`config.mk`:
```
export PLATFORM = asap7
export DESIGN_NAME = mem_narrow_port_arb_flat
export DESIGN_NICKNAME = d
export VERILOG_FILES = /design/src/rtl/mem_narrow_port_arb_if.sv /design/src/rtl/mem_narrow_port_arb.sv /design/src/flat_wrapper.sv
export SDC_FILE = /design/constraint.sdc
export NUM_CORES = 1
export LEC_CHECK = 0
export ABC_AREA = 1
export ABC_CLOCK_PERIOD_IN_PS = 280
export BUFFER_PORTS_ARGS = -buffer_cell BUFx3_ASAP7_75t_R
export CORE_UTILIZATION = 45
export CORNER = BC
export CTS_CLUSTER_DIAMETER = 10
export CTS_CLUSTER_SIZE = 20
export DETAILED_ROUTE_END_ITERATION = 12
export GPL_TIMING_DRIVEN = 0
export PLACE_DENSITY = 0.88
export SLEW_MARGIN = 10
export SYNTH_ARGS = -nofsm -noshare
export SYNTH_HDL_FRONTEND = slang
export SYNTH_SLANG_ARGS = --single-unit
```
`constraint.sdc`:
```
# times in ps, capacitances in fF
create_clock -name clk -period 280 [get_ports clk]
set_clock_uncertainty 5 [all_clocks]
set_input_delay 28 -clock clk [delete_from_list [all_inputs] [get_ports clk]]
set_output_delay 28 -clock clk [all_outputs]
set_load 0.5 [all_outputs]
```
`src/rtl/mem_narrow_port_arb_if.sv`:
```
// mem_narrow_port_arb_if: one requester channel of the narrow-port arbiter
//   req/wr/be/adr/len/wdata : request fields, stable while req high and gnt low
//   gnt    : one-cycle grant pulse, fields latched that cycle
//   wnext  : wdata consumed this cycle
//   rvalid : shared read data is valid for this requester
interface mem_narrow_port_arb_if #(parameter int LEN_W = 4);
    logic             req;
    logic             wr;
    logic [1:0]       be;
    logic [9:0]       adr;
    logic [LEN_W-1:0] len;
    logic [15:0]      wdata;
    logic             gnt;
    logic             wnext;
    logic             rvalid;
    modport master (output req, wr, be, adr, len, wdata, input gnt, wnext, rvalid);
    modport slave  (input req, wr, be, adr, len, wdata, output gnt, wnext, rvalid);
endinterface

```
`src/rtl/mem_narrow_port_arb.sv`:
```
// mem_narrow_port_arb: round-robin two-requester burst sequencer for the 16-bit memory port
//   clk, rst_n        : clock and synchronous active-low reset
//   p0, p1            : requester channels (request fields in, gnt/wnext/rvalid out)
//   o_rdata           : read data shared by both requesters, qualified by rvalid
//   o_busy            : burst in progress
//   o_mem_en/wen/adr/wdata, i_mem_rdata : memory narrow port, 1-cycle registered read
module mem_narrow_port_arb #(
    parameter int LEN_W = 4
) (
    input  logic                 clk,
    input  logic                 rst_n,
    mem_narrow_port_arb_if.slave p0,
    mem_narrow_port_arb_if.slave p1,
    output logic [15:0]          o_rdata,
    output logic                 o_busy,
    output logic                 o_mem_en,
    output logic [1:0]           o_mem_wen,
    output logic [9:0]           o_mem_adr,
    output logic [15:0]          o_mem_wdata,
    input  logic [15:0]          i_mem_rdata
);
    typedef enum logic {IDLE, BURST} state_t;
    state_t           state, state_nx;
    logic             last, owner, wr_q, rv_q, rv_own_q, g0, g1;
    logic [1:0]       be_q;
    logic [9:0]       adr_q;
    logic [LEN_W-1:0] len_q, cnt_q;
    // grant goes to the requester that was not served last when both ask
    assign g0 = rst_n & (state == IDLE) & p0.req & (~p1.req | last);
    assign g1 = rst_n & (state == IDLE) & p1.req & (~p0.req | ~last);
    assign p0.gnt = g0;
    assign p1.gnt = g1;
    assign p0.rvalid = rv_q & ~rv_own_q;
    assign p1.rvalid = rv_q & rv_own_q;
    assign o_rdata = i_mem_rdata;
    always_ff @(posedge clk) begin
        if (!rst_n) begin
            state    <= IDLE;
            last     <= 1'b1;
            rv_q     <= 1'b0;
            rv_own_q <= 1'b0;
            owner    <= 1'b0;
            wr_q     <= 1'b0;
            be_q     <= 2'b00;
            adr_q    <= 10'd0;
            len_q    <= '0;
            cnt_q    <= '0;
        end else begin
            state    <= state_nx;
            rv_q     <= (state == BURST) & ~wr_q;
            rv_own_q <= owner;
            if (g0 | g1) begin
                owner <= g1;
                last  <= g1;
                wr_q  <= g1 ? p1.wr : p0.wr;
                be_q  <= g1 ? p1.be : p0.be;
                adr_q <= g1 ? p1.adr : p0.adr;
                len_q <= g1 ? p1.len : p0.len;
                cnt_q <= '0;
            end else if (state == BURST) begin
                adr_q <= adr_q + 10'd1;
                cnt_q <= cnt_q + LEN_W'(1);
            end
        end
    end
    always_comb begin
        state_nx    = state;
        p0.wnext    = 1'b0;
        p1.wnext    = 1'b0;
        o_busy      = 1'b0;
        o_mem_en    = 1'b0;
        o_mem_wen   = 2'b00;
        o_mem_adr   = 10'd0;
        o_mem_wdata = 16'h0;
        if (state == IDLE) begin
            state_nx = (g0 | g1) ? BURST : IDLE;
        end else begin
            state_nx    = (cnt_q == len_q) ? IDLE : BURST;
            o_busy      = 1'b1;
            o_mem_en    = 1'b1;
            o_mem_adr   = adr_q;
            o_mem_wen   = wr_q ? be_q : 2'b00;
            o_mem_wdata = wr_q ? (owner ? p1.wdata : p0.wdata) : 16'h0;
            p0.wnext    = wr_q & ~owner;
            p1.wnext    = wr_q & owner;
        end
    end
endmodule

```
`src/flat_wrapper.sv`:
```
// flat-port wrapper written by rule: the top's interface ports become plain ports
module mem_narrow_port_arb_flat 
#(
    parameter int LEN_W = 4
)
  (clk, rst_n, o_rdata, o_busy, o_mem_en, o_mem_wen, o_mem_adr, o_mem_wdata, i_mem_rdata, p0_req, p0_wr, p0_be, p0_adr, p0_len, p0_wdata, p0_gnt, p0_wnext, p0_rvalid, p1_req, p1_wr, p1_be, p1_adr, p1_len, p1_wdata, p1_gnt, p1_wnext, p1_rvalid);
  mem_narrow_port_arb_if #(.LEN_W(LEN_W)) p0_i ();
  mem_narrow_port_arb_if #(.LEN_W(LEN_W)) p1_i ();
  input  logic clk;
  input  logic rst_n;
  output logic [15:0] o_rdata;
  output logic o_busy;
  output logic o_mem_en;
  output logic [1:0] o_mem_wen;
  output logic [9:0] o_mem_adr;
  output logic [15:0] o_mem_wdata;
  input  logic [15:0] i_mem_rdata;
  input wire logic [$bits(p0_i.req)-1:0] p0_req;
  input wire logic [$bits(p0_i.wr)-1:0] p0_wr;
  input wire logic [$bits(p0_i.be)-1:0] p0_be;
  input wire logic [$bits(p0_i.adr)-1:0] p0_adr;
  input wire logic [$bits(p0_i.len)-1:0] p0_len;
  input wire logic [$bits(p0_i.wdata)-1:0] p0_wdata;
  output wire logic [$bits(p0_i.gnt)-1:0] p0_gnt;
  output wire logic [$bits(p0_i.wnext)-1:0] p0_wnext;
  output wire logic [$bits(p0_i.rvalid)-1:0] p0_rvalid;
  input wire logic [$bits(p1_i.req)-1:0] p1_req;
  input wire logic [$bits(p1_i.wr)-1:0] p1_wr;
  input wire logic [$bits(p1_i.be)-1:0] p1_be;
  input wire logic [$bits(p1_i.adr)-1:0] p1_adr;
  input wire logic [$bits(p1_i.len)-1:0] p1_len;
  input wire logic [$bits(p1_i.wdata)-1:0] p1_wdata;
  output wire logic [$bits(p1_i.gnt)-1:0] p1_gnt;
  output wire logic [$bits(p1_i.wnext)-1:0] p1_wnext;
  output wire logic [$bits(p1_i.rvalid)-1:0] p1_rvalid;
  assign p0_i.req = p0_req;
  assign p0_i.wr = p0_wr;
  assign p0_i.be = p0_be;
  assign p0_i.adr = p0_adr;
  assign p0_i.len = p0_len;
  assign p0_i.wdata = p0_wdata;
  assign p0_gnt = p0_i.gnt;
  assign p0_wnext = p0_i.wnext;
  assign p0_rvalid = p0_i.rvalid;
  assign p1_i.req = p1_req;
  assign p1_i.wr = p1_wr;
  assign p1_i.be = p1_be;
  assign p1_i.adr = p1_adr;
  assign p1_i.len = p1_len;
  assign p1_i.wdata = p1_wdata;
  assign p1_gnt = p1_i.gnt;
  assign p1_wnext = p1_i.wnext;
  assign p1_rvalid = p1_i.rvalid;
  mem_narrow_port_arb #(.LEN_W(LEN_W)) u_core (.clk(clk), .rst_n(rst_n), .p0(p0_i), .p1(p1_i), .o_rdata(o_rdata), .o_busy(o_busy), .o_mem_en(o_mem_en), .o_mem_wen(o_mem_wen), .o_mem_adr(o_mem_adr), .o_mem_wdata(o_mem_wdata), .i_mem_rdata(i_mem_rdata));
endmodule
```
==> metrics.txt <==
Hold Path End=u_core.adr_q[4]; Pleak=~0.027 uW; Netlist Area Pre-Place=30.0 sq um; Die Area=about 100 sq um; synth warn=1; Critical Path RT=around 250 ps; worst-path fanout max=10; total congestion overflow=0; FP Rows=29; Num CTS Buffers=3; Mapped Avg Cell Area=0.119 sq um; r2r endpoint=u_core.adr_q[8]; reg-to-reg slack, setup=52 ps; # IOs=138; Final Hold Viols=0; IO Port Bufs=121; Max Cap Viol=0; post-route clock period utilization=91.7%; HP Start=p1_adr[4]; die width=10.2 um; status=finished clean; CTS H-tree depth=1; first-pass GRT wire length=roughly 1.2 mm; M4 Usage GRT=between 3 and 4%; Final setup viols=0; post-synthesis cell type count=29; Via Count=2769; critical path capture point type=output port; DRC=0; Seq/Total Area, Yosys=25.2%; hpwl dp=about 660 um; grt M2 use=a little under a fifth; multi-input logic area=18.7 sq um; gr busiest metal=M3; Worst Hold Depth=4; Starting Density=47.4%; pwr dens=10900 nW/um^2; FF/Latch Area=7.58 sq um; final slew viol count=0; Setup TNS=0 ps; vias in the first global route=2797; largest net degree at the start of global routing=16; Clk Tree Root Cell=BUFx2; Mapped Cells=253; CTS Buffer Depth=2; Die H=approximately 10 um; Rel. slew slack=74.5%; Critical R2R Launch=u_core.state; ranking of synthesized cells by area=DFFHQNx1 (25%), NOR2x1 (10%), AOI21x1 (10%); post-synthesis register bit count=26; worst ir drop on vdd=3.59 mV; unrepaired setup endpoints after global routing=no; M3 Track Usage GR=19.3%; Worst-Skew Late Latency=between 30 and 40 ps; via/cell ratio=around 6.1; final WL=around 800 um; Syn-to-layout area delta=45.7%; reg2reg path depth=9; Crit Path Category=flip-flop to output port; worst hold path type=primary input to flip-flop; Setup crit start kind=flip-flop; worst-margin pin slew=81.7 ps; RePlAce Congestion=0.573; CP Cell Sequence=BUFx6f, AND2x4, BUFx3, NAND2x1, INVx3, BUFx3; wire per inst=1.74 um; Total GRT Usage=under 10%; min Tclk post-route=257 ps; 1st-pass router iterations=2; leading area contributor after synthesis=DFFHQNx1; diodes inserted=0; worst stage delay on the critical path=43 ps; PnR Total Power=479 uW; Data arrival, critical path=224 ps; CTS Sinks=26; clock transition at the registers of the reported paths=about 34 ps; Synth top area share=25.2%; Peak Freq=3900 MHz; fillcell total=374; Nets=between 400 and 500; Iteration-0 DRC Markers=53; syn nets=339; most used cell, CP=BUFx3; antenna-violating nets left=0; CP max stage cell=DFFHQNx1; share of layout cells above drive strength 1=about 49%; CTS tree=built; Std-Cell Core Area=between 60 and 70 sq um
-- critical path: cells and delay by family (launching register included) --
kind	cells	cell delay, ps
buf+inv	4	85
simple gates	2	54
flops	1	43
-- worst max-delay path by stage --
stage                             from         endpoint  cells after the start
final                     u_core.state           p0_gnt                      6
after global routing      u_core.state           p0_gnt                      6
after CTS                 u_core.state           p0_gnt                      6
after detailed placement  u_core.state  u_core.adr_q[9]                      9
after global placement    u_core.state  u_core.adr_q[6]                      9
after floorplan           u_core.state  u_core.adr_q[1]                      9
-- layer usage --
metal | routed length [um] | up-vias
M7 | 0 | -
M6 | 0 | 0
M5 | 65 | 0
M4 | 98 | 70
M3 | 368 | 196
M2 | 253 | 1384
M1 | - | 1119
-- cell usage after synthesis (all sizes together) --
library cell,count
AND3,12
BUF,26
OA21,4
AO221,1
AND4,1
NOR3,2
INV,32
OR2,4
AO22,16
OAI21,25
AO21,6
XOR2,5
XNOR2,2
AOI21,26
DFFHQN,26
AND2,4
OR4,2
NAND3,5
NAND2,10
OAI22,8
NOR2,36
-- state kept, by name, indices dropped and copies added (netlist names), 2 cells and up --
| signal | flops |
|---|---|
| u_core.be_q | 2 |
| u_core.adr_q | 10 |
| u_core.cnt_q | 4 |
| u_core.len_q | 4 |
-- per-stage QoR --
stage / cells / setup WS (ps) / hold WS, ps / util [%] / cell area [sq um]
after global placement: 432 / 60.6 / 29.3 / 66.7 / 42.3
final: 452 / 23.3 / 5.20 / 69.0 / 43.8
after CTS: 452 / 23.6 / 4.20 / 69.0 / 43.8
after detailed placement: 432 / 57.6 / 29.5 / 66.7 / 42.3
after global routing: 452 / 15.8 / 5.02 / 69.0 / 43.8
after floorplan: 253 / 77.3 / 26.6 / - / 30.0
-- power by group --
group / leakage, uW / internal (uW) / switching (uW)
combinational: 0.0226 / 117 / 107
sequential: 0.00416 / 170 / 22.5
clock: 0.000179 / 17.0 / 45.5
total: 0.0270 / 304 / 175
-- cell families after synthesis --
logic type / count (synthesis) / synth area share [%]
DFF: 26 / 25.2
xor gates and xnor gates: 7 / 3.74
AOI/OAI and AO/OA: 86 / 34.3
and+or+nand+nor: 76 / 24.4
buffers and inverters: 58 / 12.4
-- cell type report --
class                      instances  area share [%]
buffer                            26            5.00
clock buffer                       3           0.500
clock inverter                     1           0.167
inverter                          32            3.53
multi-input combinational        169            42.8
sequential                        26            17.3
tap                               58            3.86
timing repair buffer             137            26.8
-- repair_timing --
item                      in CTS  in global routing
gates resized for setup        0                  0
hold buffers                  16                  0
hold endpoints to repair       8                  0
setup buffers                  0                  0
-- cell usage in the layout (no fill, tap or decap) --
cell,Yosys,layout
AND2x2,3,3
AND2x4,1,1
AND3x1,12,12
AND4x1,1,1
AO21x1,6,6
AO221x1,1,1
AO22x1,16,16
AOI21x1,26,26
BUFx12f,1,1
BUFx2,22,41
BUFx3,2,123
BUFx6f,1,1
DFFHQNx1,26,26
INVx1,27,27
INVx2,2,2
INVx3,1,2
INVx4,2,2
NAND2x1,10,10
NAND3x1,5,5
NOR2x1,35,35
NOR2x2,1,1
NOR3x1,2,2
OA21x2,4,4
OAI21x1,25,25
OAI22x1,8,8
OR2x2,4,4
OR4x1,2,2
XNOR2x2,2,2
XOR2x2,5,5
(Power assumes the default switching activity.)
